**config.mk**
```make
export PLATFORM = asap7
export DESIGN_NAME = memory_arbiter
export DESIGN_NICKNAME = d
export VERILOG_FILES = /design/src/rtl/memory_arbiter_pkg.sv /design/src/rtl/memory_arbiter.sv
export SDC_FILE = /design/constraint.sdc
export NUM_CORES = 1
export LEC_CHECK = 0
export BUFFER_PORTS_ARGS = -buffer_cell BUFx2_ASAP7_75t_R
export CAP_MARGIN = 20
export CORE_MARGIN = 3
export CORE_UTILIZATION = 28
export CORNER = BC
export CTS_BUF_LIST = BUFx2_ASAP7_75t_R BUFx4_ASAP7_75t_R BUFx8_ASAP7_75t_R
export DETAILED_ROUTE_END_ITERATION = 10
export PLACE_DENSITY = 0.86
export RECOVER_POWER = 100
export SYNTH_ARGS = -nofsm -noshare
export SYNTH_HDL_FRONTEND = slang
export SYNTH_SLANG_ARGS = --single-unit
export TNS_END_PERCENT = 30
```
**constraint.sdc**
```tcl
# times in ps, capacitances in fF
create_clock -name CLK -period 160 [get_ports CLK]
set_input_delay 32 -clock CLK [delete_from_list [all_inputs] [get_ports CLK]]
set_output_delay 32 -clock CLK [all_outputs]
set_load 2 [all_outputs]
```
**src/rtl/memory_arbiter_pkg.sv**
```systemverilog
// RAM status encoding shared by the arbiter and anything driving it.
package memory_arbiter_pkg;
    typedef enum logic [1:0] {FREE, BUSY, ACCESS, ERROR} ramstate_t;
endpackage

```
**src/rtl/memory_arbiter.sv**
```systemverilog
// Shares one single-port RAM between instruction fetch and data access; data wins
// unless a pending fetch has been passed over STARVE_LIMIT times. Hit >= 2 cycles after request.
module memory_arbiter
    import memory_arbiter_pkg::*;
#(
    parameter int STARVE_LIMIT = 4
) (
    input  logic        CLK,
    input  logic        nRST,
    input  logic        iREN,
    input  logic [31:0] iaddr,
    input  logic        dREN,
    input  logic        dWEN,
    input  logic [31:0] daddr,
    input  logic [31:0] dstore,
    input  ramstate_t   ramstate,
    input  logic [31:0] ramload,
    output logic        ihit,
    output logic [31:0] iload,
    output logic        dhit,
    output logic [31:0] dload,
    output logic        ramREN,
    output logic        ramWEN,
    output logic [31:0] ramaddr,
    output logic [31:0] ramstore,
    output logic        err
);

    localparam int CW = $clog2(STARVE_LIMIT + 1);
    localparam logic [CW-1:0] LIMIT = CW'(STARVE_LIMIT);

    typedef enum logic [1:0] {IDLE, IGRANT, DGRANT} state_t;

    state_t        state, state_nxt;
    logic [CW-1:0] starve_cnt, starve_nxt;
    logic          err_nxt;

    always_ff @(posedge CLK or negedge nRST) begin
        if (!nRST) begin
            state      <= IDLE;
            starve_cnt <= '0;
            err        <= 1'b0;
        end else begin
            state      <= state_nxt;
            starve_cnt <= starve_nxt;
            err        <= err_nxt;
        end
    end

    always_comb begin
        state_nxt  = state;
        starve_nxt = starve_cnt;
        err_nxt    = err;
        ihit       = 1'b0;
        iload      = '0;
        dhit       = 1'b0;
        dload      = '0;
        ramREN     = 1'b0;
        ramWEN     = 1'b0;
        ramaddr    = '0;
        ramstore   = '0;

        unique case (state)
            IDLE: begin
                // A fetch passed over LIMIT times in a row takes the next slot.
                if ((dREN || dWEN) && !(iREN && starve_cnt == LIMIT)) begin
                    state_nxt = DGRANT;
                    if (iREN)
                        starve_nxt = starve_cnt + CW'(1);
                end else if (iREN) begin
                    state_nxt  = IGRANT;
                    starve_nxt = '0;
                end
            end

            IGRANT: begin
                ramREN  = 1'b1;
                ramaddr = iaddr;
                if (!iREN) begin
                    state_nxt = IDLE;
                end else if (ramstate == ACCESS) begin
                    ihit      = 1'b1;
                    iload     = ramload;
                    state_nxt = IDLE;
                end else if (ramstate == ERROR) begin
                    err_nxt   = 1'b1;
                    state_nxt = IDLE;
                end
            end

            DGRANT: begin
                ramaddr = daddr;
                if (dWEN) begin
                    ramWEN   = 1'b1;
                    ramstore = dstore;
                end else begin
                    ramREN = 1'b1;
                end
                if (!(dREN || dWEN)) begin
                    state_nxt = IDLE;
                end else if (ramstate == ACCESS) begin
                    dhit      = 1'b1;
                    dload     = dWEN ? '0 : ramload;
                    state_nxt = IDLE;
                end else if (ramstate == ERROR) begin
                    err_nxt   = 1'b1;
                    state_nxt = IDLE;
                end
            end

            default: state_nxt = IDLE;
        endcase
    end

endmodule
```
Yosys cells after proc, flatten, opt, wreduce, memory -nomap -nowiden
Index checks and enable logic that the tools add are counted.

Register bits: 6. Input port bits: 135. Output and inout port bits: 133. Word-level logic and storage cells: 54.

Add/subtract/negate cells: 1. Eq/ne operators: 8. Muxes and demuxes: 34. Reductions and logical operators: 8.

Operator list (count): 32-bit two-way mux (9); 32-bit case mux with 2 select lines (1); 1-bit two-way mux (12); 2-bit two-way mux (6); 3-bit two-way mux (3); 2-bit == test (second input constant) (3); 2-bit case mux with 3 select lines (1); 2-bit != test (second input constant) (2); 1-bit case mux with 2 select lines (2); 3-bit by 1-bit adder with 3-bit output (second input constant) (1); 3-bit == test (second input constant) (1); 3-bit != test (second input constant) (1); 3-bit AND reduction (1); 2-bit by 1-bit == test with 1-bit output (second input constant) (1); 1-bit logical AND (2); 2-bit logical NOT (1); 2-bit AND reduction (1); 2-bit nonzero test (1); 1-bit logical NOT (1); 1-bit logical OR (1).

Longest topological paths before layout
Gate-level depths: netlist of the first run.

Depth in word-level cells: 6. Gate-level depth with buffers: 5. Depth with buffers taken out: 4.

Worst setup path after synthesis of the first run
Ideal clock, no wire load.

Kind: register -> output. From: reg state[1]. To: out dload[12]. Data arrival time: 149.5 ps. Data required time: 128.0 ps. Path slack: -21.5 ps. Stages on the path, launching flop included: 6. Buffers on the path: 1. Cells stage by stage: DFFASRHQNx1 INVx3 AND2x4 AND5x2 BUFx6f AND2x4.

Longest elaborated chain between the ends: 2.

RTL lines: start, declared (RTL line memory_arbiter.sv:34) `state_t state, state_nxt;`; start signal, assigned (RTL line memory_arbiter.sv:44) `state <= state_nxt;`; 2-bit == test (RTL line memory_arbiter.sv:63) `unique case (state)`; 32-bit two-way mux (RTL line memory_arbiter.sv:63); end, declared (RTL line memory_arbiter.sv:21) `output logic [31:0] dload,`.

Every way passes these cells.

Final worst setup path of the first run
From: reg state[1]. To: out dload[2].

Same word-level chain as after synthesis.

==> results.toml, run 1 <==
[status]
status = "finished with violations"
violations = "setup timing"

[die]
die_w_um = 14.5
initial_core_util = 0.296
die_y_um = 14.5
ioPinCount = 268
die-area_um2 = 211
rows = 30
coreArea_um2 = 68.7

[place]
dpl-instance-area_um2 = 42.1
dp_worst_setup_slack_ps = -25.5
portBuffers = 267
hpwl_mm = 1.45
gp_congestion = 0.545

[route]
totalWireLength_mm = 1.68
ant_nets = 0
drtPass1Iterations = 4
avgRoutedWirePerCell_um = 3.19
drt_iter0_markers = 48
vias_per_cell = 5.99
route.detailed.drc = 0
vias = 3156

[power]
vdd_drop_max_mv = 4.79
cellPowerDensity_mw_per_mm2 = 22300
pwr-share-clk = 0.042
p_leak_nw = 37.0
power.internal_uw = 602
p_sw_uw = 452
power_frac_comb = 0.857
p_sw_frac = 0.429
p_seq_frac = 0.101

[worst_setup_path]
path_delay_family = "simple AND/OR/NAND/NOR gates"
end_kind = "primary output"
worst_setup_path_start_kind = "register"
critical_path.cell_chain = "INVx3 -> AND2x4 -> AND5x2 -> BUFx6f -> AND2x2 -> BUFx3"
worst-path-buf-inv = 3
critPathMaxStageDelay_ps = 47
criticalPathCategory = "reg2out"
crit_required_ps = 128
slowest_stage = "DFFASRHQNx1"
crit_fanout = 15
crit_arrival_ps = 181

[run]
drv_cap = 0

[sta]
finalSetupViolations = 132
final-hold-violation-count = 0
fin_setup_tns_ps = -6197
skew_ps = 1.39
drv_slew = 0
finalCritPeriodShare = 1.33
finalCriticalPeriod_ps = 213
worst_slack_ps = -53.3
rsz0062_at_grt = "true"
relSlewSlack = 0.881
worstMarginPinSlew_ps = 38.1
fmax_mhz = 4690

[final_layout]
nNetsFinal = 604
drive_gt1_frac = 0.854
diodes = 0
syn_to_final_growth_pct = 132
postLayoutCellArea_um2 = 47.2
fillerInstances = 329

[yosys]
synth_area_leaders = "AND2x2, AO22x1, DFFASRHQNx1"
yosysWarnings = 1
synth_top_area_share = 0.383
yosysUniqueCellTypes = 23
synth-seq-area-share = 0.112
syn_area_um2 = 20.4
synth_cells = 187
yosysTopAreaCell = "AND2x2"
syn_area_per_cell_um2 = 0.109
synth_seq_cells = 6

[clocking]
clk_pin_slew_ps = 9
clock_latency_ps = 26
cts_max_path_buffers = 2
cts.sinks = 6
cts_root_buffer = "BUFx2"
htreeDepth = 1
tritoncts = "done"
cts_buffers = 3

[global_routing]
first_global_vias = 2921
overflow = 0
grt_pass1_wl_mm = 2.10
track_usage = 0.0842
grt_max_degree = 36

[hold_path]
min_path_type = "in2async"
per-stage QoR:
stage	power, mW	instances	hold slack, ps	utilization
after floorplan	0.573	192	15.1	-
after global routing	1.10	527	11.2	0.687
final	1.05	527	11.7	0.687
after global placement	0.918	518	35.3	0.613
after detailed placement	0.925	518	35.2	0.613
after CTS	1.04	523	0.384	0.641
registers in the layout (all words and copies together) (netlist names):
| register | flops |
|---|---|
| state | 2 |
| err | 1 |
| starve_cnt | 3 |
power groups by stage:
| stage | clock network [mW] | logic [mW] | registers (mW) |
|---|---|---|---|
| 2_1_floorplan | 0 | 0.466 | 0.108 |
| 3_3_place_gp | 0 | 0.811 | 0.107 |
| 6_report | 0.0442 | 0.903 | 0.107 |
| 4_1_cts | 0.0442 | 0.894 | 0.107 |
| 5_1_grt | 0.0467 | 0.944 | 0.108 |
| 3_5_place_dp | 0 | 0.818 | 0.108 |
worst paths after layout:
path | depth (start not counted) | slack [ps] | from | to
setup reg to reg | 4 | 6 | state[0]$_DFFE_PN0P_ | starve_cnt[2]$_DFFE_PN0P_
setup / recovery | 6 | -53 | state[1]$_DFFE_PN0P_ | dload[2]
max in group asynchronous | 2 | 136 | nRST | state[0]$_DFFE_PN0P_
hold / removal | 2 | 12 | nRST | starve_cnt[0]$_DFFE_PN0P_
hold reg to reg | 2 | 46 | err$_DFFE_PN0P_ | err$_DFFE_PN0P_
min in group CLK | 2 | 27 | iREN | state[0]$_DFFE_PN0P_
placed cells by master, fill, tap and decap left out:
cell type    instances
AND2x2              72
AND2x4              28
AND3x1               1
AND3x2               1
AND4x1               3
AND4x2               1
AND5x1               1
AND5x2               1
AO21x1               5
AO221x1              1
AO22x1              32
AO22x2               1
AO32x1               2
BUFx12f              3
BUFx2              212
BUFx3               33
BUFx4f               1
BUFx6f              41
DFFASRHQNx1          6
INVx1                8
INVx3                1
NOR2x1               3
NOR2x2               1
OA21x2               1
OR2x2                2
TIEHIx1              6
metal layers:
metal	up-vias	GRT usage	wire [µm]
M1	1187	-	-
M2	1483	0.125	442
M3	344	0.128	599
M4	142	0.101	395
M5	0	0.0742	244
M6	0	0	0
M7	-	0	0
layout make-up:
| cell class | instances | area, µm² | area share |
|---|---|---|---|
| Tap cell | 60 | 1.75 | 0.0371 |
| Clock buffer | 3 | 0.219 | 0.00464 |
| Timing Repair Buffer | 287 | 25.0 | 0.530 |
| Sequential cell | 6 | 2.27 | 0.0482 |
| Tie cell | 6 | 0.262 | 0.00556 |
| Multi-Input combinational cell | 156 | 17.2 | 0.366 |
| Inverter | 9 | 0.423 | 0.00896 |
cell families (layout without fill, tap and decap cells):
kind of cell / Yosys count / in the layout / synth area share
AND/OR/NAND/NOR: 114 / 114 / 0.539
AO/OA/AOI/OAI: 42 / 42 / 0.258
buffers and inverters: 24 / 299 / 0.0888
flip-flops: 6 / 6 / 0.112
other: 1 / 6 / 0.00215
timing repair:
| item | 4_1_cts | 5_1_grt |
|---|---|---|
| endpoints found under the setup margin | 132 | 133 |
| setup buffers | 1 | 1 |
| hold buffers | 0 | 1 |
| resized for setup | 57 | 82 |
| pin swaps | 0 | 15 |
| hold endpoints to repair | 0 | 2 |
| cloned | 1 | 2 |
cell usage after synthesis, drive strengths merged:
| master | number |
|---|---|
| AO21 | 5 |
| AO22 | 33 |
| TIEHI | 1 |
| NOR2 | 4 |
| OR2 | 2 |
| OA21 | 1 |
| AO32 | 2 |
| BUF | 15 |
| AND3 | 2 |
| AO221 | 1 |
| DFFASRHQN | 6 |
| AND5 | 2 |
| AND4 | 4 |
| AND2 | 100 |
| INV | 9 |
(Power assumes the default switching activity.)
==> inputs of run 2 (changes only) <==
==> constraint.sdc (replaced) <==
# times in ps, capacitances in fF
create_clock -name CLK -period 160 [get_ports CLK]
set_input_delay 16 -clock CLK [delete_from_list [all_inputs] [get_ports CLK]]
set_output_delay 16 -clock CLK [all_outputs]
set_load 2 [all_outputs]
==> results.toml, run 2 (same netlist as run 1, synthesis figures left out) <==
[status]
status = "finished with violations"
violations = "setup timing"

[global_routing]
first_global_vias = 3056
overflow = 0
track_usage = 0.0842
grt_max_degree = 37
grt_pass1_wl_mm = 2.11

[die]
coreArea_um2 = 68.7
die-area_um2 = 211
ioPinCount = 268
rows = 30
die_w_um = 14.5
die_y_um = 14.5
initial_core_util = 0.296

[route]
totalWireLength_mm = 1.68
avgRoutedWirePerCell_um = 3.21
vias = 3122
vias_per_cell = 5.97
drtPass1Iterations = 4
route.detailed.drc = 0
drt_iter0_markers = 67
ant_nets = 0

[final_layout]
syn_to_final_growth_pct = 127
final_cell_mix = "BUFx2, AND2x2, BUFx3"
drive_gt1_frac = 0.851
largest_reg_flops = 3
regMostFlops = "starve_cnt"
diodes = 0
final_core_util = 0.673
final_common_cell = "BUFx2"
postLayoutCellArea_um2 = 46.2
top_regs = "starve_cnt x3, state x2, err x1"
nNetsFinal = 600

[worst_setup_path]
crit_start = "state[1]$_DFFE_PN0P_"
end_kind = "primary output"
critPathCapture = "dload[19]"
crit_fanout = 14
worst_setup_path_start_kind = "register"
rr_worst_depth = 4
worstReg2RegStart = "state[0]$_DFFE_PN0P_"
crit_required_ps = 144
r2r-end = "starve_cnt[2]$_DFFE_PN0P_"
criticalPathCategory = "reg2out"
crit_arrival_ps = 181
ff2ff_setup_slack_ps = 3

[power]
p_leak_nw = 36.0
cellPowerDensity_mw_per_mm2 = 22800
p_sw_uw = 445
p_seq_frac = 0.102
finalPower_mw = 1.05
power_frac_comb = 0.856
power.internal_uw = 610
pwr-share-clk = 0.042
vdd_drop_max_mv = 5.17
p_sw_frac = 0.422

[sta]
finalSetupViolations = 132
finalCriticalPeriod_ps = 197
relSlewSlack = 0.876
fmax_mhz = 5070
drv_slew = 0
worst_slack_ps = -37.4
hold_slack_ps = 7.84
final-hold-violation-count = 0
finalCritPeriodShare = 1.23
skew_ps = 1.07
rsz0062_at_grt = "true"
worstMarginPinSlew_ps = 39.5

[place]
gp_congestion = 0.566
dpl-instance-area_um2 = 41.5
dp_worst_setup_slack_ps = -7.77
hpwl_mm = 1.46
portBuffers = 267

[clocking]
tritoncts = "done"
cts.sinks = 6
cts_root_buffer = "BUFx2"
clk_pin_slew_ps = 9
cts_max_path_buffers = 2
htreeDepth = 1
clock_latency_ps = 26
cts_buffers = 3

[hold_path]
min_path_type = "in2async"

[run]
drv_cap = 0
## run 2: cell type report
cell class	count	area (µm²)
repair buffers	283	24.4
fillers	344	22.4
multi-input cells	156	16.9
flip-flops and latches	6	2.27
well taps	60	1.75
inverters	9	0.423
tie cells	6	0.262
clock buffers	3	0.219
## run 2: stage by stage
stage	setup TNS [ps]	cells
2_1_floorplan	0	192
3_3_place_gp	-276	514
3_5_place_dp	-429	514
4_1_cts	-3894	520
5_1_grt	-4634	523
6_report	-3951	523
## run 2: worst min-delay path by stage
| stage | cells past startpoint | slack (ps) | startpoint | end |
|---|---|---|---|---|
| after floorplan | 0 | -0.9 | nRST | err$_DFFE_PN0P_ |
| after global placement | 1 | 19 | nRST | starve_cnt[1]$_DFFE_PN0P_ |
| after detailed placement | 1 | 20 | nRST | starve_cnt[0]$_DFFE_PN0P_ |
| after CTS | 3 | 8 | nRST | starve_cnt[0]$_DFFE_PN0P_ |
| after global routing | 3 | 7 | nRST | starve_cnt[1]$_DFFE_PN0P_ |
| final | 3 | 8 | nRST | starve_cnt[0]$_DFFE_PN0P_ |
## run 2: power by group through the flow
stage	Sequential [mW]	Clock, mW	Combinational (mW)
6_report	0.107	0.0445	0.903
5_1_grt	0.109	0.0485	0.944
4_1_cts	0.108	0.0450	0.904
3_5_place_dp	0.109	0	0.816
3_3_place_gp	0.108	0	0.804
2_1_floorplan	0.108	0	0.464
## run 2: critical path, stage by stage, from the launching register on
cell and delay (ps):
DFFASRHQNx1 47, INVx3 12, AND2x4 15, AND5x2 25
BUFx6f 19, AND2x2 18, BUFx2 15
## run 2: what timing repair did
item / CTS / global route
endpoints found under the setup margin: 132 / 135
gates cloned: 0 / 2
pin swaps: 3 / 8
hold buffers: 2 / 0
setup buffers: 1 / 1
gates resized for setup: 79 / 71
hold endpoints to repair: 6 / 0
## run 2: metal layers
metal	routed length [µm]	global-route usage	vias up
M7	0	0	-
M6	0	0	0
M5	297	0.0877	2
M4	423	0.104	150
M3	578	0.125	353
M2	376	0.114	1438
M1	-	-	1179
